The PDK used here is ASAP7 with modified .lib files: the timing, capacitance and power values were changed, while the .lef, .gds and wire RC files are unchanged. All results below are for the modified .lib, and differ from what the original PDK gives.

File: config.mk
export PLATFORM = asap7
export DESIGN_NAME = adjust_apply_unit
export DESIGN_NICKNAME = d
export VERILOG_FILES = /design/src/rtl/adjust_apply_unit.sv
export SDC_FILE = /design/constraint.sdc
export NUM_CORES = 1
export LEC_CHECK = 0
export ABC_AREA = 1
export BUFFER_PORTS_ARGS = -buffer_cell BUFx2_ASAP7_75t_R
export CAP_MARGIN = 5
export CORE_MARGIN = 1.2
export CORE_UTILIZATION = 30
export CORNER = TC
export CTS_BUF_LIST = BUFx8_ASAP7_75t_R
export DETAILED_ROUTE_END_ITERATION = 7
export PLACE_DENSITY = 0.46
export SLEW_MARGIN = 20
export SYNTH_ARGS = -nofsm -noshare
export SYNTH_HDL_FRONTEND = slang
export SYNTH_SLANG_ARGS = --single-unit
export TC_NLDM_LIB_FILES = /design/modified/asap7sc7p5t_AO_RVT_TT_nldm_211120.lib /design/modified/asap7sc7p5t_INVBUF_RVT_TT_nldm_220122.lib /design/modified/asap7sc7p5t_OA_RVT_TT_nldm_211120.lib /design/modified/asap7sc7p5t_SIMPLE_RVT_TT_nldm_211120.lib /design/modified/asap7sc7p5t_SEQ_RVT_TT_nldm_220123.lib
File: constraint.sdc
# times in ps, capacitances in fF
create_clock -name clk -period 930 [get_ports clk]
set_input_delay 46.5 -clock clk [delete_from_list [all_inputs] [get_ports clk]]
set_output_delay 46.5 -clock clk [all_outputs]
set_load 2 [all_outputs]
File: src/rtl/adjust_apply_unit.sv
// Applies the adjust-module correction with a nibble-serial 16-bit add/sub, then shapes result/flags.
// Optional macro ADJ_SINGLE_CYCLE_EN: compute the full 16-bit add/sub in one CALC cycle.
module adjust_apply_unit (
    input  logic        clk,
    input  logic        rst,
    input  logic        in_valid,
    output logic        in_ready,
    input  logic [15:0] a_in,
    input  logic [15:0] b_in,
    input  logic        cf_in,
    input  logic        af_in,
    input  logic [1:0]  op,
    input  logic        sub,
    output logic        out_valid,
    input  logic        out_ready,
    output logic [15:0] result,
    output logic        cf_out,
    output logic        af_out,
    output logic        zf_out,
    output logic        sf_out
);

    typedef enum logic [1:0] {IDLE, CALC, DONE} state_t;

    state_t      r_state, w_next;
    logic [15:0] r_a, r_b;
    logic        r_cfi, r_afi, r_sub;
    logic [1:0]  r_op;
    logic [15:0] r_result;
    logic        r_cf, r_af, r_zf, r_sf;

    logic [15:0] w_raw, w_shaped;
    logic        w_cout, w_c3, w_last, w_cf, w_af;

`ifdef ADJ_SINGLE_CYCLE_EN
    logic [15:0] w_b_eff;
    logic [16:0] w_full;
    logic [4:0]  w_low;

    always_comb begin
        w_b_eff = r_sub ? ~r_b : r_b;
        w_full  = {1'b0, r_a} + {1'b0, w_b_eff} + {16'b0, r_sub};
        w_low   = {1'b0, r_a[3:0]} + {1'b0, w_b_eff[3:0]} + {4'b0, r_sub};
        w_raw   = w_full[15:0];
        w_cout  = w_full[16];
        w_c3    = w_low[4];
        w_last  = 1'b1;
    end
`else
    logic [1:0]  r_cnt;
    logic        r_carry, r_c3;
    logic [11:0] r_sum;
    logic [3:0]  w_a_n, w_b_n;
    logic [4:0]  w_nsum;

    always_comb begin
        w_a_n = r_a[15:12];
        w_b_n = r_b[15:12];
        case (r_cnt)
            2'd0: begin w_a_n = r_a[3:0];   w_b_n = r_b[3:0];   end
            2'd1: begin w_a_n = r_a[7:4];   w_b_n = r_b[7:4];   end
            2'd2: begin w_a_n = r_a[11:8];  w_b_n = r_b[11:8];  end
            default: ;
        endcase
        if (r_sub) w_b_n = ~w_b_n;
        w_nsum = {1'b0, w_a_n} + {1'b0, w_b_n} + {4'b0, r_carry};
        // Top nibble is consumed straight from the adder on the last CALC cycle.
        w_raw  = {w_nsum[3:0], r_sum};
        w_cout = w_nsum[4];
        w_c3   = r_c3;
        w_last = (r_cnt == 2'd3);
    end

    always_ff @(posedge clk) begin
        if (rst) begin
            r_cnt   <= 2'd0;
            r_carry <= 1'b0;
            r_c3    <= 1'b0;
            r_sum   <= '0;
        end else if (r_state == IDLE && in_valid) begin
            r_cnt   <= 2'd0;
            r_carry <= sub;
        end else if (r_state == CALC) begin
            r_cnt   <= r_cnt + 2'd1;
            r_carry <= w_nsum[4];
            case (r_cnt)
                2'd0: begin r_sum[3:0] <= w_nsum[3:0]; r_c3 <= w_nsum[4]; end
                2'd1: r_sum[7:4]  <= w_nsum[3:0];
                2'd2: r_sum[11:8] <= w_nsum[3:0];
                default: ;
            endcase
        end
    end
`endif

    // Subtract mode reports borrows, i.e. inverted adder carries.
    always_comb begin
        w_shaped = w_raw;
        w_cf     = w_cout ^ r_sub;
        w_af     = w_c3 ^ r_sub;
        case (r_op)
            2'b10: begin
                w_shaped = {w_raw[15:8], 4'b0000, w_raw[3:0]};
                w_cf     = r_cfi;
                w_af     = r_afi;
            end
            2'b11: begin
                w_shaped = {r_a[15:8], w_raw[7:0]};
                w_cf     = r_cfi;
                w_af     = r_afi;
            end
            default: ;
        endcase
    end

    always_comb begin
        w_next = r_state;
        case (r_state)
            IDLE:    if (in_valid)  w_next = CALC;
            CALC:    if (w_last)    w_next = DONE;
            DONE:    if (out_ready) w_next = IDLE;
            default: w_next = IDLE;
        endcase
    end

    always_ff @(posedge clk) begin
        if (rst) begin
            r_state  <= IDLE;
            r_a      <= '0;
            r_b      <= '0;
            r_cfi    <= 1'b0;
            r_afi    <= 1'b0;
            r_op     <= 2'b00;
            r_sub    <= 1'b0;
            r_result <= '0;
            r_cf     <= 1'b0;
            r_af     <= 1'b0;
            r_zf     <= 1'b0;
            r_sf     <= 1'b0;
        end else begin
            r_state <= w_next;
            if (r_state == IDLE && in_valid) begin
                r_a   <= a_in;
                r_b   <= b_in;
                r_cfi <= cf_in;
                r_afi <= af_in;
                r_op  <= op;
                r_sub <= sub;
            end
            if (r_state == CALC && w_last) begin
                r_result <= w_shaped;
                r_cf     <= w_cf;
                r_af     <= w_af;
                r_zf     <= (w_shaped == 16'h0000);
                r_sf     <= w_shaped[15];
            end
        end
    end

    assign in_ready  = (r_state == IDLE) && !rst;
    assign out_valid = (r_state == DONE);
    assign result    = r_result;
    assign cf_out    = r_cf;
    assign af_out    = r_af;
    assign zf_out    = r_zf;
    assign sf_out    = r_sf;

endmodule

File: asap7_excerpts/config.mk
# Some lines of asap7/config.mk
# The design's config.mk overrides what is set with ?=.
export DONT_USE_CELLS          = *x1p*_ASAP7* *xp*_ASAP7*
export DONT_USE_CELLS          += SDF* ICG*
export IO_PLACER_H             ?= M4
export IO_PLACER_V             ?= M5
export MIN_ROUTING_LAYER       ?= M2
export MIN_CLK_ROUTING_LAYER   ?= M4
export MAX_ROUTING_LAYER       ?= M7
File: asap7_excerpts/tech.lef
# Some lines of asap7/lef/asap7_tech_1x_201209.lef
LAYER M2
  TYPE ROUTING ;
  DIRECTION HORIZONTAL ;
  WIDTH 0.018 ;
  PITCH 0.045 0.036 ;
END M2
LAYER M3
  TYPE ROUTING ;
  DIRECTION VERTICAL ;
  PITCH 0.036 ;
  WIDTH 0.018 ;
END M3
LAYER M4
  TYPE ROUTING ;
  DIRECTION HORIZONTAL ;
  PITCH 0.048 ;
  WIDTH 0.024 ;
END M4
LAYER M5
  TYPE ROUTING ;
  DIRECTION VERTICAL ;
  PITCH 0.048 ;
  WIDTH 0.024 ;
END M5
LAYER M6
  TYPE ROUTING ;
  DIRECTION HORIZONTAL ;
  PITCH 0.064 ;
  WIDTH 0.032 ;
END M6
LAYER M7
  TYPE ROUTING ;
  DIRECTION VERTICAL ;
  PITCH 0.064 ;
  WIDTH 0.032 ;
  TYPE ROUTING ;
  DIRECTION VERTICAL ;
END M7
# Some lines of asap7/lef/asap7sc7p5t_28_R_1x_220121a.lef
SITE asap7sc7p5t
  CLASS CORE ;
  SIZE 0.054 BY 0.270 ;
END asap7sc7p5t
File: asap7_excerpts/setRC.tcl
# Some lines of asap7/setRC.tcl
# kohm/um and fF/um, for estimates until the routed wires are extracted.
set_layer_rc -layer M2 -resistance 4.62311E-02 -capacitance 1.84542E-01
set_layer_rc -layer M3 -resistance 3.63251E-02 -capacitance 1.53955E-01
set_layer_rc -layer M4 -resistance 2.03083E-02 -capacitance 1.89434E-01
set_layer_rc -layer M5 -resistance 1.93005E-02 -capacitance 1.71593E-01
set_layer_rc -layer M6 -resistance 1.18619E-02 -capacitance 1.76146E-01
set_layer_rc -layer M7 -resistance 1.25311E-02 -capacitance 1.47030E-01
set_wire_rc -signal -resistance 3.23151E-02 -capacitance 1.73323E-01
set_wire_rc -clock -resistance 5.13971E-02 -capacitance 1.44549E-01
File: asap7_excerpts/modified/cells.lib
/* Modified .lib (not the original ASAP7 values) */
/* Excerpt of the modified library that the flow read. Cells: for some kinds of gate, the type with
   the most total area after synthesis of run 1. Some cells of the worst setup path after synthesis
   of run 1 are included. Delay tables are given for some arcs of that path, cut to the rows and
   columns near its slews and loads. Of an arc's conditions, only those that set its delay on the
   path are kept. Further tables are examples, with their first few index points only. All files
   have the units and conditions of the first. Other cells, attributes and tables are omitted. */
/* /design/modified/asap7sc7p5t_AO_RVT_TT_nldm_211120.lib (modified) */
library (asap7sc7p5t_AO_RVT_TT_nldm_211120) {
  delay_model : table_lookup;
  capacitive_load_unit (1,ff);
  leakage_power_unit : "1pW";
  time_unit : "1ps";
  voltage_unit : "1V";
  nom_voltage : 0.7;
  lu_table_template (delay_template_7x7_x1) {
    variable_1 : input_net_transition;
    variable_2 : total_output_net_capacitance;
  }
  power_lut_template (power_template_7x7_x1) {
    variable_1 : input_transition_time;
    variable_2 : total_output_net_capacitance;
  }
  cell (AO21x1_ASAP7_75t_R) {
    area : 0.08748;
    leakage_power () {
      value : 156.52;
    }
    pin (Y) {
      direction : output;
      function : "(A1 * A2) + (B)";
      timing () {
        related_pin : "A1";
        timing_sense : positive_unate;
        timing_type : combinational;
        cell_rise (delay_template_7x7_x1) {
          index_1 ("80, 160");
          index_2 ("1.44, 2.88");
          values ( \
            "47.3209, 56.7544", \
            "56.9938, 66.5558" \
          );
        }
      }
      internal_power () {
        related_pin : "B";
        when : "(!A1 * !A2)";
        rise_power (power_template_7x7_x1) {
          index_1 ("5, 10");
          index_2 ("0.72, 1.44");
          values ( \
            "0.0950077, 0.0988184", \
            "0.0910973, 0.0946928" \
          );
        }
      }
    }
    pin (A1) {
      direction : input;
      capacitance : 0.589387;
    }
    pin (A2) {
      direction : input;
      capacitance : 0.604221;
    }
    pin (B) {
      direction : input;
      capacitance : 0.604981;
    }
  }
}
/* /design/modified/asap7sc7p5t_INVBUF_RVT_TT_nldm_220122.lib (modified) */
library (asap7sc7p5t_INVBUF_RVT_TT_nldm_211120) {
  lu_table_template (delay_template_7x7_x1) {
    variable_1 : input_net_transition;
    variable_2 : total_output_net_capacitance;
  }
  cell (BUFx2_ASAP7_75t_R) {
    area : 0.0729;
    leakage_power () {
      value : 139.155;
    }
    pin (Y) {
      direction : output;
      function : "A";
    }
    pin (A) {
      direction : input;
      capacitance : 0.646478;
    }
  }
  cell (BUFx6f_ASAP7_75t_R) {
    area : 0.1458;
    pin (Y) {
      direction : output;
      function : "A";
      timing () {
        related_pin : "A";
        timing_sense : positive_unate;
        timing_type : combinational;
        cell_fall (delay_template_7x7_x1) {
          index_1 ("20, 40, 80");
          index_2 ("5.76, 11.52, 23.04");
          values ( \
            "36.8619, 42.7773, 53.305", \
            "46.4756, 52.5966, 63.2106", \
            "59.8379, 66.2143, 77.1032" \
          );
        }
      }
    }
    pin (A) {
      direction : input;
      capacitance : 1.45547;
    }
  }
  cell (INVx1_ASAP7_75t_R) {
    area : 0.04374;
    leakage_power () {
      value : 90.5511;
    }
    pin (Y) {
      direction : output;
      function : "!A";
      timing () {
        related_pin : "A";
        timing_sense : negative_unate;
        timing_type : combinational;
        cell_rise (delay_template_7x7_x1) {
          index_1 ("10, 20");
          index_2 ("1.44, 2.88");
          values ( \
            "12.0805, 18.0054", \
            "15.8793, 22.0112" \
          );
        }
      }
    }
    pin (A) {
      direction : input;
      capacitance : 0.533138;
    }
  }
}
/* /design/modified/asap7sc7p5t_OA_RVT_TT_nldm_211120.lib (modified) */
library (asap7sc7p5t_OA_RVT_TT_nldm_211120) {
  lu_table_template (delay_template_7x7_x1) {
    variable_1 : input_net_transition;
    variable_2 : total_output_net_capacitance;
  }
  power_lut_template (power_template_7x7_x1) {
    variable_1 : input_transition_time;
    variable_2 : total_output_net_capacitance;
  }
  cell (OAI21x1_ASAP7_75t_R) {
    area : 0.11664;
    leakage_power () {
      value : 180.71;
    }
    pin (Y) {
      direction : output;
      function : "(!A1 * !A2) + (!B)";
      timing () {
        related_pin : "A2";
        timing_sense : negative_unate;
        timing_type : combinational;
        cell_fall (delay_template_7x7_x1) {
          index_1 ("20, 40");
          index_2 ("0.72, 1.44, 2.88");
          values ( \
            "13.8989, 16.8726, 22.3155", \
            "17.5776, 21.1699, 27.4694" \
          );
        }
      }
      internal_power () {
        related_pin : "B";
        when : "(!A1 * A2)";
        rise_power (power_template_7x7_x1) {
          index_1 ("5, 10, 20");
          index_2 ("0.72, 1.44");
          values ( \
            "0.370617, 0.374598", \
            "0.359822, 0.367031", \
            "0.355131, 0.357238" \
          );
        }
      }
    }
    pin (A1) {
      direction : input;
      capacitance : 0.94554;
    }
    pin (A2) {
      direction : input;
      capacitance : 0.809622;
    }
    pin (B) {
      direction : input;
      capacitance : 1.06309;
    }
  }
}
/* /design/modified/asap7sc7p5t_SIMPLE_RVT_TT_nldm_211120.lib (modified) */
library (asap7sc7p5t_SIMPLE_RVT_TT_nldm_211120) {
  lu_table_template (delay_template_7x7_x1) {
    variable_1 : input_net_transition;
    variable_2 : total_output_net_capacitance;
  }
  cell (AND2x2_ASAP7_75t_R) {
    area : 0.08748;
    leakage_power () {
      value : 199.215;
    }
    pin (Y) {
      direction : output;
      function : "(A * B)";
      timing () {
        related_pin : "A";
        timing_sense : positive_unate;
        timing_type : combinational;
        cell_fall (delay_template_7x7_x1) {
          index_1 ("20, 40");
          index_2 ("1.44, 2.88");
          values ( \
            "35.3332, 39.6588", \
            "44.5637, 49.0138" \
          );
        }
      }
    }
    pin (A) {
      direction : input;
      capacitance : 0.526825;
    }
    pin (B) {
      direction : input;
      capacitance : 0.573691;
    }
  }
  cell (FAx1_ASAP7_75t_R) {
    area : 0.20412;
    leakage_power () {
      value : 222.798;
    }
    pin (CON) {
      direction : output;
      function : "(!A * !B) + (!A * !CI) + (!B * !CI)";
      timing () {
        related_pin : "CI";
        timing_sense : negative_unate;
        timing_type : combinational;
        when : "(!A * B)";
        cell_rise (delay_template_7x7_x1) {
          index_1 ("10, 20");
          index_2 ("0.72, 1.44, 2.88");
          values ( \
            "36.3309, 46.8385, 67.5277", \
            "41.7934, 52.4589, 73.1198" \
          );
        }
      }
    }
    pin (SN) {
      direction : output;
      function : "(A * B * !CI) + (A * !B * CI) + (!A * B * CI) + (!A * !B * !CI)";
    }
    pin (A) {
      direction : input;
      capacitance : 2.32024;
    }
    pin (B) {
      direction : input;
      capacitance : 2.53582;
    }
    pin (CI) {
      direction : input;
      capacitance : 1.89796;
    }
  }
  cell (NAND2x1_ASAP7_75t_R) {
    area : 0.08748;
    leakage_power () {
      value : 98.5343;
    }
    pin (Y) {
      direction : output;
      function : "(!A) + (!B)";
    }
    pin (A) {
      direction : input;
      capacitance : 1.04959;
    }
    pin (B) {
      direction : input;
      capacitance : 1.04975;
    }
  }
  cell (NAND3x1_ASAP7_75t_R) {
    area : 0.16038;
    pin (Y) {
      direction : output;
      function : "(!A) + (!B) + (!C)";
      timing () {
        related_pin : "A";
        timing_sense : negative_unate;
        timing_type : combinational;
        cell_fall (delay_template_7x7_x1) {
          index_1 ("10, 20, 40");
          index_2 ("0.72, 1.44");
          values ( \
            "13.1072, 16.2966", \
            "16.2439, 20.4629", \
            "20.1387, 25.9559" \
          );
        }
      }
    }
    pin (A) {
      direction : input;
      capacitance : 1.37119;
    }
    pin (B) {
      direction : input;
      capacitance : 1.33595;
    }
    pin (C) {
      direction : input;
      capacitance : 1.28048;
    }
  }
  cell (NOR2x1_ASAP7_75t_R) {
    area : 0.08748;
    leakage_power () {
      value : 79.6009;
    }
    pin (Y) {
      direction : output;
      function : "(!A * !B)";
      timing () {
        related_pin : "A";
        timing_sense : negative_unate;
        timing_type : combinational;
        cell_rise (delay_template_7x7_x1) {
          index_1 ("5, 10");
          index_2 ("0.72, 1.44, 2.88");
          values ( \
            "16.808, 21.8891, 31.8988", \
            "19.5311, 24.6522, 34.7139" \
          );
        }
      }
    }
    pin (A) {
      direction : input;
      capacitance : 1.22166;
    }
    pin (B) {
      direction : input;
      capacitance : 1.24096;
    }
  }
  cell (OR3x1_ASAP7_75t_R) {
    area : 0.08748;
    leakage_power () {
      value : 117.556;
    }
    pin (Y) {
      direction : output;
      function : "(A) + (B) + (C)";
      timing () {
        related_pin : "A";
        timing_sense : positive_unate;
        timing_type : combinational;
        cell_rise (delay_template_7x7_x1) {
          index_1 ("5, 10, 20");
          index_2 ("0.72, 1.44");
          values ( \
            "16.897, 20.7835", \
            "19.0251, 22.9043", \
            "22.6764, 26.565" \
          );
        }
      }
    }
    pin (A) {
      direction : input;
      capacitance : 0.68615;
    }
    pin (B) {
      direction : input;
      capacitance : 0.641552;
    }
    pin (C) {
      direction : input;
      capacitance : 0.641884;
    }
  }
  cell (XOR2x2_ASAP7_75t_R) {
    area : 0.16038;
    leakage_power () {
      value : 244.081;
    }
    pin (Y) {
      direction : output;
      function : "(A * !B) + (!A * B)";
      timing () {
        related_pin : "A";
        timing_sense : positive_unate;
        timing_type : combinational;
        when : "!B";
        cell_fall (delay_template_7x7_x1) {
          index_1 ("20, 40");
          index_2 ("1.44, 2.88");
          values ( \
            "34.7621, 38.8444", \
            "42.1368, 46.2215" \
          );
        }
      }
    }
    pin (A) {
      direction : input;
      capacitance : 0.884004;
    }
    pin (B) {
      direction : input;
      capacitance : 0.93315;
    }
  }
}
/* /design/modified/asap7sc7p5t_SEQ_RVT_TT_nldm_220123.lib (modified) */
library (asap7sc7p5t_SEQ_RVT_TT_nldm_220123) {
  lu_table_template (delay_template_7x7) {
    variable_1 : input_net_transition;
    variable_2 : total_output_net_capacitance;
  }
  power_lut_template (passive_power_template_7x1) {
    variable_1 : input_transition_time;
  }
  cell (DFFHQNx1_ASAP7_75t_R) {
    area : 0.2916;
    leakage_power () {
      value : 337.713;
    }
    pin (QN) {
      direction : output;
      function : "IQN";
      timing () {
        related_pin : "CLK";
        timing_sense : non_unate;
        timing_type : rising_edge;
        cell_fall (delay_template_7x7) {
          index_1 ("5, 10");
          index_2 ("1.44, 2.88, 5.76");
          values ( \
            "57.7172, 67.1972, 81.3632", \
            "59.6978, 69.1787, 83.3452" \
          );
        }
      }
    }
    pin (CLK) {
      direction : input;
      capacitance : 0.512715;
      internal_power () {
        when : "(!D * !QN)";
        fall_power (passive_power_template_7x1) {
          index_1 ("5, 10, 20");
          values ( \
            "0.447593, 0.444916, 0.440315" \
          );
        }
      }
    }
    pin (D) {
      direction : input;
      capacitance : 0.603528;
    }
    ff (IQN,IQNN) {
      clocked_on : "CLK";
      next_state : "!D";
    }
  }
}
(results with the modified .lib)
# Use of the excerpt's cells after synthesis of run 1
# synth_cell_usage
lib_cell	count	area_um2
DFFHQNx1	74	21.578
AO21x1	73	6.386
OAI21x1	47	5.482
INVx1	91	3.980
BUFx2	25	1.822
OR3x1	17	1.487
XOR2x2	7	1.123
NAND2x1	12	1.050
AND2x2	7	0.612
FAx1	3	0.612
NOR2x1	5	0.437
NAND3x1	1	0.160
BUFx6f	1	0.146
types not in the excerpt (17)	75	8.238
total	438	53.115

# Worst setup path after synthesis of run 1, arc by arc
# No wires, ideal clock.
# synth_path_start
path_kind	flip-flop to flip-flop
launch_clock_arrival_ps	0.0
# synth_arcs
lib_cell	arc	edges	input_slew_ps	output_load_fF	arc_delay_ps	out_arrival_ps
DFFHQNx1	CLK->QN	rise->fall	0.0	1.46	55.8	55.8
BUFx6f	A->Y	fall->fall	28.6	8.33	43.7	99.5
BUFx2	A->Y	fall->fall	22.9	6.10	52.7	152.2
AO21x1	B->Y	fall->fall	39.1	0.49	42.2	194.4
AO32x1	A3->Y	fall->fall	13.9	0.88	50.3	244.6
XOR2x2	A->Y	fall->fall	21.6	1.90	36.6	281.3
FAx1	CI->CON	fall->rise	15.4	0.53	36.5	317.8
INVx1	A->Y	rise->fall	64.6	3.00	31.6	349.4
AND2x2	A->Y	fall->fall	35.8	0.93	41.0	390.5
OAI21x1	A1->Y	fall->rise	12.7	0.81	16.3	406.8
OAI21x1	A2->Y	rise->fall	20.8	0.53	13.3	420.1
INVx1	A->Y	fall->rise	18.7	1.90	17.3	437.4
FAx1	CI->CON	rise->fall	21.9	2.46	54.0	491.4
FAx1	CON->SN	fall->rise	81.0	2.40	81.2	572.7
AO21x1	A1->Y	rise->rise	140.4	1.67	56.1	628.8
AND4x1	A->Y	rise->rise	32.1	1.37	51.5	680.3
NAND3x1	A->Y	rise->fall	28.6	0.93	19.4	699.7
OAI21x1	A1->Y	fall->rise	24.5	1.07	22.0	721.7
AND2x4	B->Y	rise->rise	26.1	0.60	30.6	752.3
# synth_path_end
arrival_ps	752.3
t_required_ps	907.1
setup_slack_ps	154.8

(results with the modified .lib)
==> impl_metrics.csv, run 1 <==
group,metric,value,unit
outcome,result_of_the_run,"finished clean",
worst_setup_path,worst-endpoint-required,1008,ps
drt,route.vias.total,3616,
place,routability_driven_placement_congestion_ratio,0.558,
place,placed_cells_incl_taps,570,
clock_network,clk_path_buf_depth,2,
clock_network,clock_tree_from_tritoncts,"done",
power,overall_power,0.197,mW
sta,setup-violations-final,0,
drt,postRouteWirelength,1.14,mm
sta,layout_min_cycle_time,823,ps
layout,most_common_cell_after_layout_fill_and_taps_aside,"INVx1_ASAP7_75t_R",
drt,via_per_inst,6.16,
worst_setup_path,crit_arrival,900,ps
sta,fin_crit_sh,88.4,%
synthesis,synthesized_instance_count,438,
synthesis,synth.yosys.warnings,1,
clock_network,cts_root_buffer,"BUFx8_ASAP7_75t_R",
worst_setup_path,critical_path.slowest_cell,"FAx1_ASAP7_75t_R",
sta,worst_slew_margin_relative_to_its_limit,39.7,%
synthesis,syn_nets,482,
layout,fin_area,60.6,sq um
grt,grt_start_max_net_pins,42,
place,detailed_place_hpwl,878,um
synthesis,postSynthAreaPerCell,0.121,sq um
power,max-vdd-ir-drop,0.697,mV
layout,finish.utilization,35.3,%
grt,grt.overflow.total,0,
sta,worst_clock_skew,4.65,ps
grt,global_route.usage.total,5.89,%
synthesis,synth_cell_type_count,30,
floorplan,top_level_ports,63,
clock_network,clock_latency,92,ps
floorplan,dieArea,247,sq um
floorplan,x_dimension_of_the_die,15.7,um
floorplan,fp.dieH,15.7,um
drt,drt.antenna.violating_nets,0,
sta,final_report_hold_violation_count,0,
sta,timing.final.max_slew_violations,0,
place,port_buffers,62,
worst_setup_path,worstSetupPathType,"flip-flop to flip-flop",
layout,final_net_count,530,
synthesis,postSynthRegisterBits,74,
worst_hold_path,worstHoldPathType,"input port to flip-flop",
worst_setup_path,timing.critical_path.from_type,"flip-flop",
drt,drt_pass1_iterations,3,
job,drv_cap,0,
sta,final.setup.tns,0,ps
power,p_leak,68.7,nW
power,pwr_density_cell,3250,nW/um^2
drt,routedWlPerCell,1.94,um
layout,num_antenna_cells,0,
layout,final-instance-count-excl-fill,587,
clock_network,cts_num_sinks,74,
layout,drive_gt1_share,26.5,%
clock_network,cts_hold_buffers,1,
floorplan,initial_utilization,31.0,%
sta,setup_repair_after_global_routing_missed_its_margin,"no",
synthesis,mappedNetlistArea,53.1,sq um
clock_network,cts_max_level,3,
grt,first_pass_grt_wire_length,1.81,mm
sta,clock.fmax,1220,MHz
drt,drc,0,
clock_network,cts_repair_resize_count,0,
sta,worst_slew_pin_slew,193,ps
clock_network,post_cts.repair.setup_buffers,0,
worst_setup_path,critical_path.top_delay_family,"simple AND/OR/NAND/NOR gates",
worst_setup_path,largest_stage_delay_worst_path,157,ps
place,placedInstanceArea,58.5,sq um
grt,first_global_vias,3468,
clock_network,clk_pin_slew,25,ps
layout,mostFrequentLayoutCells,"INVx1_ASAP7_75t_R, DFFHQNx1_ASAP7_75t_R, AO21x1_ASAP7_75t_R",
drt,initialDrtViolationCount,59,
worst_setup_path,critPathBufInv,3,
clock_network,cts_made_buffers,9,
worst_setup_path,crit_fanout,11,
floorplan,floorplan.core_area,171,sq um
worst_setup_path,critical_path.endpoint_type,"flip-flop",
floorplan,row_count,48,
synthesis,seq_area_frac_synth,40.6,%
worst_setup_path,timing.critical_path.cells,"INVx1 -> OR3x1 -> AO32x1 -> XOR2x2 -> FAx1 -> INVx1 -> AND2x2 -> OAI21x1 -> OAI21x1 -> INVx1 -> FAx1 -> AO21x1 -> AND4x1 -> NAND3x1 -> OAI21x1 -> AND2x4",
layout,layout_overhead_on_the_synthesized_area,14.0,%
## final cells by class
cell class	count	area, sq um
Clock buffer	9	1.57
Clock inverter	7	0.408
Fill cell	895	111
Inverter	92	4.07
Multi-Input combinational cell	241	25.1
Sequential cell	74	21.6
Tap cell	96	2.80
Timing Repair Buffer	68	5.03
## flip-flops by register name, indices dropped and copies added, names as in the netlist
| name | flops |
|---|---|
| r_op | 2 |
| result | 16 |
| r_afi | 1 |
| r_c3 | 1 |
| r_a | 16 |
| r_state | 2 |
| r_carry | 1 |
| r_sub | 1 |
| zf_out | 1 |
| r_cnt | 2 |
| r_b | 16 |
| af_out | 1 |
| r_sum | 12 |
| r_cfi | 1 |
| cf_out | 1 |
## kinds of logic (layout without fill, tap and decap cells)
| group | Yosys count | in the layout | share of synthesized area [%] |
|---|---|---|---|
| compound gates | 171 | 171 | 33.3 |
| flops | 74 | 74 | 40.6 |
| simple gates | 59 | 59 | 10.3 |
| xor+xnor | 8 | 8 | 2.44 |
| fa+ha+maj | 3 | 3 | 1.15 |
| buf+inv | 123 | 176 | 12.1 |
## worst reg2reg max path: stages, from the launching register on
cell and delay (ps):
DFFHQNx1_ASAP7_75t_R 92, INVx1_ASAP7_75t_R 59, OR3x1_ASAP7_75t_R 55, AO32x1_ASAP7_75t_R 50, XOR2x2_ASAP7_75t_R 38, FAx1_ASAP7_75t_R 40
INVx1_ASAP7_75t_R 34, AND2x2_ASAP7_75t_R 44, OAI21x1_ASAP7_75t_R 18, OAI21x1_ASAP7_75t_R 14, INVx1_ASAP7_75t_R 19, FAx1_ASAP7_75t_R 157
AO21x1_ASAP7_75t_R 62, AND4x1_ASAP7_75t_R 53, NAND3x1_ASAP7_75t_R 21, OAI21x1_ASAP7_75t_R 23, AND2x4_ASAP7_75t_R 32
## through the flow
step	hold slack, ps	worst slack, ps
final	5.83	107
after global routing	2.56	73.6
after CTS	3.40	104
after detailed placement	67.9	105
after global placement	67.1	130
after floorplan	65.4	155
## layer usage
| layer | vias to the layer above | global-route usage [%] | routed length, um |
|---|---|---|---|
| M7 | - | 0 | 0 |
| M6 | 0 | 0 | 0 |
| M5 | 0 | 2.46 | 47 |
| M4 | 42 | 2.32 | 77 |
| M3 | 130 | 9.86 | 478 |
| M2 | 1935 | 14.4 | 536 |
| M1 | 1509 | - | - |
## synth_stat cells
master / instances / area share (%)
OAI21x1_ASAP7_75t_R: 47 / 10
AOI21x1_ASAP7_75t_R: 17 / 3.7
OA21x2_ASAP7_75t_R: 18 / 3.5
BUFx2_ASAP7_75t_R: 25 / 3.4
OA211x2_ASAP7_75t_R: 5 / 1.1
XOR2x1_ASAP7_75t_R: 1 / 0.33
OR2x2_ASAP7_75t_R: 5 / 0.82
NAND2x1_ASAP7_75t_R: 12 / 2.0
AND4x1_ASAP7_75t_R: 3 / 0.58
AO21x1_ASAP7_75t_R: 73 / 12
INVx1_ASAP7_75t_R: 91 / 7.5
XOR2x2_ASAP7_75t_R: 7 / 2.1
DFFHQNx1_ASAP7_75t_R: 74 / 41
AND3x1_ASAP7_75t_R: 5 / 0.82
BUFx6f_ASAP7_75t_R: 1 / 0.27
AO221x1_ASAP7_75t_R: 2 / 0.55
INVx2_ASAP7_75t_R: 1 / 0.11
NOR2x2_ASAP7_75t_R: 1 / 0.27
NAND2x2_ASAP7_75t_R: 1 / 0.27
FAx1_ASAP7_75t_R: 3 / 1.2
AND2x4_ASAP7_75t_R: 1 / 0.27
BUFx3_ASAP7_75t_R: 5 / 0.82
OA22x2_ASAP7_75t_R: 1 / 0.27
OR3x1_ASAP7_75t_R: 17 / 2.8
AND2x2_ASAP7_75t_R: 7 / 1.2
AND5x1_ASAP7_75t_R: 1 / 0.22
NOR2x1_ASAP7_75t_R: 5 / 0.82
AO32x1_ASAP7_75t_R: 6 / 1.3
OAI22x1_ASAP7_75t_R: 2 / 0.55
NAND3x1_ASAP7_75t_R: 1 / 0.30
## power by group
group	internal, mW	switching, mW	total (mW)
sequential	0.0786	0.00563	0.0843
combinational	0.0217	0.0246	0.0463
clock	0.0311	0.0353	0.0664
total	0.131	0.0655	0.197
## path summary, 6_finish.rpt
check | from | endpoint | slack, ps | cells after the start
max | r_cnt[1] | zf_out | 107 | 16
max reg2reg | r_cnt[1] | zf_out | 107 | 16
min | a_in[6] | r_a[6] | 6 | 4
min reg2reg | result[7] | result[7] | 68 | 1
(Power assumes the default switching activity.)
==> inputs of run 2 (changes only) <==
--- a/config.mk
+++ b/config.mk
@@ -13,7 +13,7 @@
 export CORNER = TC
 export CTS_BUF_LIST = BUFx8_ASAP7_75t_R
 export DETAILED_ROUTE_END_ITERATION = 7
-export PLACE_DENSITY = 0.46
+export PLACE_DENSITY = 0.53
 export SLEW_MARGIN = 20
 export SYNTH_ARGS = -nofsm -noshare
 export SYNTH_HDL_FRONTEND = slang
(results with the modified .lib)
==> run 2 against run 1 <==
Net effect: global-route usage down 0.55 points; final area barely moved; register-to-register slack worse by 13 ps; clock skew is 0.46 ps higher; largest power group unchanged.
==> impl_metrics.csv, run 2 (same netlist as run 1, synthesis figures left out) <==
group,metric,value,unit
sta,worst_slew_pin_slew,198,ps
sta,final_report_hold_violation_count,0,
sta,timing.final.max_slew_violations,0,
clock_network,cts_repair_resize_count,0,
clock_network,cts_max_level,3,
worst_setup_path,critical_path.endpoint_type,"flip-flop",
clock_network,post_cts.repair.setup_buffers,0,
job,drv_cap,0,
power,netSwitchingPower,0.0650,mW
drt,route.vias.total,3556,
layout,final-instance-count-excl-fill,587,
floorplan,fp.dieH,15.7,um
floorplan,initial_utilization,31.0,%
drt,via_per_inst,6.06,
worst_hold_path,worstHoldStart,"out_ready",
drt,drt_pass1_iterations,4,
layout,most_common_cell_after_layout_fill_and_taps_aside,"INVx1_ASAP7_75t_R",
sta,layout_min_cycle_time,835,ps
place,detailed_place_hpwl,818,um
drt,drc,0,
clock_network,clk_pin_slew,25,ps
grt,grt_start_max_net_pins,42,
worst_setup_path,worst_setup_path_startpoint,"r_cnt[1]",
clock_network,clock_latency,92,ps
layout,layout_overhead_on_the_synthesized_area,14.0,%
drt,postRouteWirelength,1.05,mm
clock_network,clk_path_buf_depth,2,
drt,routedWlPerCell,1.80,um
place,placed_cells_incl_taps,571,
power,sequentialPowerShare,42.9,%
layout,mostFrequentLayoutCells,"INVx1_ASAP7_75t_R, DFFHQNx1_ASAP7_75t_R, AO21x1_ASAP7_75t_R",
worst_setup_path,r2r_end,"zf_out",
sta,worst_clock_skew,5.11,ps
worst_setup_path,crit_fanout,11,
drt,drt.antenna.violating_nets,0,
drt,initialDrtViolationCount,82,
worst_setup_path,worstSetupPathType,"flip-flop to flip-flop",
power,power.clock.fraction,33.5,%
worst_setup_path,timing.critical_path.from_type,"flip-flop",
layout,final_net_count,530,
place,routability_driven_placement_congestion_ratio,0.581,
floorplan,x_dimension_of_the_die,15.7,um
layout,fin_area,60.6,sq um
power,sw_frac_of_total,33.0,%
sta,clock.fmax,1200,MHz
power,p_leak,68.7,nW
sta,fin_crit_sh,89.8,%
worst_setup_path,reg2reg_from,"r_cnt[1]",
place,port_buffers,62,
worst_setup_path,worst-endpoint-required,1008,ps
grt,first_pass_grt_wire_length,1.66,mm
outcome,result_of_the_run,"finished clean",
clock_network,cts_made_buffers,9,
floorplan,floorplan.core_area,171,sq um
clock_network,cts_root_buffer,"BUFx8_ASAP7_75t_R",
layout,num_antenna_cells,0,
floorplan,row_count,48,
worst_setup_path,crit_arrival,913,ps
clock_network,cts_num_sinks,74,
power,comb_power_share,23.6,%
layout,drive_gt1_share,26.3,%
sta,final.setup.tns,0,ps
worst_setup_path,rr_worst_depth,16,
floorplan,dieArea,247,sq um
power,pwr_density_cell,3250,nW/um^2
clock_network,clock_tree_from_tritoncts,"done",
layout,fillers,869,
power,internal_power,0.132,mW
worst_hold_path,worstHoldPathType,"input port to flip-flop",
power,max-vdd-ir-drop,0.894,mV
floorplan,top_level_ports,63,
clock_network,cts_hold_buffers,0,
grt,global_route.usage.total,5.35,%
worst_setup_path,worst-r2r-setup-slack,95,ps
worst_setup_path,critPathCapture,"zf_out",
sta,setup-violations-final,0,
grt,first_global_vias,3415,
sta,setup_repair_after_global_routing_missed_its_margin,"no",
sta,worst_slew_margin_relative_to_its_limit,38.1,%
grt,grt.overflow.total,0,
place,placedInstanceArea,58.6,sq um
==> run 2: worst max-delay path: stages, from the launching register on <==
cell and delay (ps):
DFFHQNx1_ASAP7_75t_R 105, INVx1_ASAP7_75t_R 68, OR3x1_ASAP7_75t_R 56, AO32x1_ASAP7_75t_R 50
XOR2x2_ASAP7_75t_R 38, FAx1_ASAP7_75t_R 37, INVx1_ASAP7_75t_R 33, AND2x2_ASAP7_75t_R 43
OAI21x1_ASAP7_75t_R 18, OAI21x1_ASAP7_75t_R 14, INVx1_ASAP7_75t_R 18, FAx1_ASAP7_75t_R 149
AO21x1_ASAP7_75t_R 61, AND4x1_ASAP7_75t_R 54, NAND3x1_ASAP7_75t_R 20, OAI21x1_ASAP7_75t_R 23
AND2x4_ASAP7_75t_R 32
==> run 2: layer usage <==
| layer | global-route usage [%] | up-vias | routed length [um] |
|---|---|---|---|
| M1 | - | 1510 | - |
| M2 | 11.6 | 1860 | 443 |
| M3 | 10.2 | 144 | 484 |
| M4 | 2.64 | 42 | 81 |
| M5 | 1.70 | 0 | 43 |
| M6 | 0 | 0 | 0 |
| M7 | 0 | - | 0 |
==> run 2: stage by stage <==
stage	util (%)	power [mW]	hold WS, ps	setup WS (ps)
4_1_cts	35.3	0.199	3.06	94.1
3_3_place_gp	34.2	0.134	67.0	107
3_5_place_dp	34.2	0.134	67.9	93.4
2_1_floorplan	-	0.125	65.4	155
5_1_grt	35.3	0.204	3.80	59.4
6_report	35.3	0.197	4.25	95.0
==> run 2: cell type report <==
| cell class | count | area, sq um | share of cell area, % |
|---|---|---|---|
| repair buffers | 68 | 5.04 | 8.33 |
| clock buffers | 9 | 1.57 | 2.60 |
| well taps | 96 | 2.80 | 4.62 |
| multi-input cells | 241 | 25.1 | 41.4 |
| inverters | 92 | 4.07 | 6.72 |
| clock inverters | 7 | 0.408 | 0.674 |
| flip-flops and latches | 74 | 21.6 | 35.6 |
==> run 2: worst min path at each step <==
| stage | endpoint | slack, ps | depth (start not counted) |
|---|---|---|---|
| global route | r_b[12] | 4 | 4 |
| floorplan | result[6] | 65 | 1 |
| CTS | r_state[1] | 3 | 3 |
| finish | r_state[1] | 4 | 3 |
| global placement | result[7] | 67 | 1 |
| detailed placement | result[3] | 68 | 1 |
==> run 2: power by group through the flow <==
stage	Clock (mW)	Combinational, mW	Sequential [mW]
6_report	0.0659	0.0465	0.0844
5_1_grt	0.0701	0.0490	0.0849
3_3_place_gp	0	0.0464	0.0876
4_1_cts	0.0674	0.0467	0.0845
3_5_place_dp	0	0.0466	0.0875
2_1_floorplan	0	0.0399	0.0854
==> inputs of run 3 (changes only) <==
--- a/config.mk
+++ b/config.mk
@@ -8,6 +8,7 @@
 export ABC_AREA = 1
 export BUFFER_PORTS_ARGS = -buffer_cell BUFx2_ASAP7_75t_R
 export CAP_MARGIN = 5
+export CORE_ASPECT_RATIO = 1.2
 export CORE_MARGIN = 1.2
 export CORE_UTILIZATION = 30
 export CORNER = TC
(results with the modified .lib)
==> run 3 against run 2 <==
Net effect: non-clock buffer count grew 1; final area grew 0.79%; register-to-register slack lost 6 ps; via count shrank 1.3%; clock power grew 4.7%; count of clock-buffer cells in the layout is the same; sequential share of layout area shrank 0.28 points; power grew 1.5%; sequential power is essentially flat; routed wire length grew 0.85%; highest routed layer unchanged.
==> impl_metrics.csv, run 3 (same netlist as run 1, synthesis figures left out) <==
group,metric,value,unit
floorplan,fp.dieH,17.0,um
floorplan,row_count,53,
worst_setup_path,r2r_end,"zf_out",
place,port_buffers,62,
worst_setup_path,crit_fanout,10,
worst_setup_path,worstSetupPathType,"flip-flop to flip-flop",
layout,ff_latch_area,21.6,sq um
job,drv_cap,0,
layout,mostFrequentLayoutCells,"INVx1_ASAP7_75t_R, DFFHQNx1_ASAP7_75t_R, AO21x1_ASAP7_75t_R",
worst_setup_path,worst_path_most_repeated_cell,"OAI21x1_ASAP7_75t_R",
floorplan,initial_utilization,30.7,%
clock_network,cts_max_level,3,
worst_setup_path,timing.critical_path.cells,"NOR2x2 -> AO32x1 -> XOR2x2 -> FAx1 -> INVx1 -> AND2x2 -> OAI21x1 -> OAI21x1 -> INVx1 -> FAx1 -> AO21x1 -> AND4x1 -> NAND3x1 -> OAI21x1 -> AND2x4",
sta,layout_min_cycle_time,841,ps
place,placedInstanceArea,58.9,sq um
grt,groute.layer.m2.usage,11.3,%
floorplan,x_dimension_of_the_die,14.5,um
power,internal_power,0.133,mW
floorplan,top_level_ports,63,
worst_hold_path,worstHoldPathType,"input port to flip-flop",
power,sw_frac_of_total,33.5,%
grt,grt.m4_usage,2.00,%
clock_network,clock_tree_from_tritoncts,"done",
grt,grt_start_max_net_pins,52,
grt,globalRoutem3Util,11.2,%
sta,fin_crit_sh,90.4,%
worst_setup_path,worst-r2r-setup-slack,89,ps
sta,final_report_hold_violation_count,0,
grt,first_global_vias,3470,
power,netSwitchingPower,0.0669,mW
drt,route.vias.total,3510,
power,power.clock.fraction,34.5,%
worst_setup_path,reg2reg_from,"r_cnt[0]",
drt,via_per_inst,5.87,
clock_network,cts_root_buffer,"BUFx8_ASAP7_75t_R",
layout,most_common_cell_after_layout_fill_and_taps_aside,"INVx1_ASAP7_75t_R",
worst_setup_path,critPathCapture,"zf_out",
clock_network,clk_pin_slew,26,ps
drt,wl_m4,62,um
grt,grt.overflow.total,0,
drt,drt.antenna.violating_nets,0,
power,comb_power_share,23.3,%
grt,global_route.usage.total,5.42,%
sta,timing.final.max_slew_violations,0,
sta,setup_repair_after_global_routing_missed_its_margin,"no",
place,routability_driven_placement_congestion_ratio,0.540,
sta,worst_clock_skew,6.16,ps
worst_setup_path,critical_path.slowest_cell,"FAx1_ASAP7_75t_R",
layout,num_antenna_cells,0,
layout,layout_overhead_on_the_synthesized_area,14.9,%
sta,worst_slew_pin_slew,230,ps
drt,detail_route.wirelength.m2,419,um
worst_setup_path,timing.critical_path.from_type,"flip-flop",
layout,fillers,889,
layout,final_net_count,531,
worst_setup_path,worst-endpoint-required,1016,ps
worst_setup_path,worst_setup_path_startpoint,"r_cnt[0]",
layout,fin_area,61.0,sq um
power,p_leak,69.1,nW
drt,drc,0,
sta,worst_slew_margin_relative_to_its_limit,28.0,%
drt,routedWlPerCell,1.78,um
worst_setup_path,critical_path.endpoint_type,"flip-flop",
clock_network,cts_num_sinks,74,
grt,grt_most_used_layer,"M2",
drt,postRouteWirelength,1.06,mm
power,sequentialPowerShare,42.2,%
sta,final.setup.tns,0,ps
outcome,result_of_the_run,"finished clean",
floorplan,dieArea,247,sq um
sta,clock.fmax,1190,MHz
clock_network,clk_path_buf_depth,2,
drt,m3_length,540,um
drt,initialDrtViolationCount,39,
grt,first_pass_grt_wire_length,1.69,mm
place,detailed_place_hpwl,828,um
power,pwr_density_cell,3270,nW/um^2
worst_setup_path,crit_arrival,926,ps
worst_setup_path,rr_worst_depth,15,
drt,drt_pass1_iterations,4,
layout,drive_gt1_share,27.2,%
power,max-vdd-ir-drop,0.764,mV
layout,multi_input_area,25.1,sq um
worst_setup_path,largest_stage_delay_worst_path,160,ps
sta,setup-violations-final,0,
power,overall_power,0.200,mW
clock_network,cts_repair_resize_count,0,
clock_network,cts_made_buffers,9,
floorplan,floorplan.core_area,173,sq um
clock_network,clock_latency,93,ps
run 3: cell types whose count changed in the layout (fill, tap and decap cells not counted):
cell and change:
INVx1_ASAP7_75t_R -4, INVx4_ASAP7_75t_R -1, INVx6_ASAP7_75t_R +1, INVx2_ASAP7_75t_R +2, BUFx2_ASAP7_75t_R +1, INVx3_ASAP7_75t_R +2
run 3: worst min-delay path by stage:
stage,start,to,cells after the start,slack [ps]
after floorplan,result[6],result[6],1,65
after global placement,result[6],result[6],1,67
after detailed placement,result[4],result[4],1,68
after CTS,b_in[13],r_b[13],4,1
after global routing,b_in[13],r_b[13],4,0.8
final,b_in[13],r_b[13],4,4
run 3: critical path, delay by kind of cell (launching register included):
kind | cells | cell delay (ps)
xor gates and xnor gates | 1 | 38
buffers and inverters | 2 | 51
adders and majority gates | 2 | 199
DFF | 1 | 110
AOI/OAI and AO/OA | 5 | 217
and+or+nand+nor | 5 | 216
run 3: final cells by class:
| type | instances | share of cell area, % |
|---|---|---|
| multi-input cells | 241 | 41.1 |
| flip-flops and latches | 74 | 35.3 |
| repair buffers | 69 | 8.38 |
| inverters | 92 | 6.66 |
| well taps | 106 | 5.06 |
| clock buffers | 9 | 2.58 |
| clock inverters | 7 | 0.860 |
run 3: timing repair:
item	4_1_cts	5_1_grt
setup buffers	0	0
endpoints found under the hold margin	1	0
hold buffers	1	0
run 3: power groups by stage:
stage | clock network, mW | registers, mW | logic, mW
global placement | 0 | 0.0876 | 0.0465
global route | 0.0733 | 0.0848 | 0.0493
floorplan | 0 | 0.0854 | 0.0399
CTS | 0.0704 | 0.0845 | 0.0469
detailed placement | 0 | 0.0876 | 0.0467
finish | 0.0690 | 0.0844 | 0.0465
run 3: through the flow:
step,cells,utilization (%),hold slack [ps],worst slack (ps)
floorplan,438,-,65.4,155
finish,598,35.3,4.03,89.3
CTS,598,35.3,1.44,86.2
detailed placement,581,34.0,68.2,91.1
global placement,581,34.0,67.1,109
global route,598,35.3,0.801,50.4
run 3: metal layers:
| metal | up-vias | part of all wire, % |
|---|---|---|
| M4 | 43 | 5.8 |
| M7 | - | 0 |
| M5 | 0 | 3.8 |
| M1 | 1512 | - |
| M6 | 0 | 0 |
| M3 | 127 | 51 |
| M2 | 1828 | 39 |
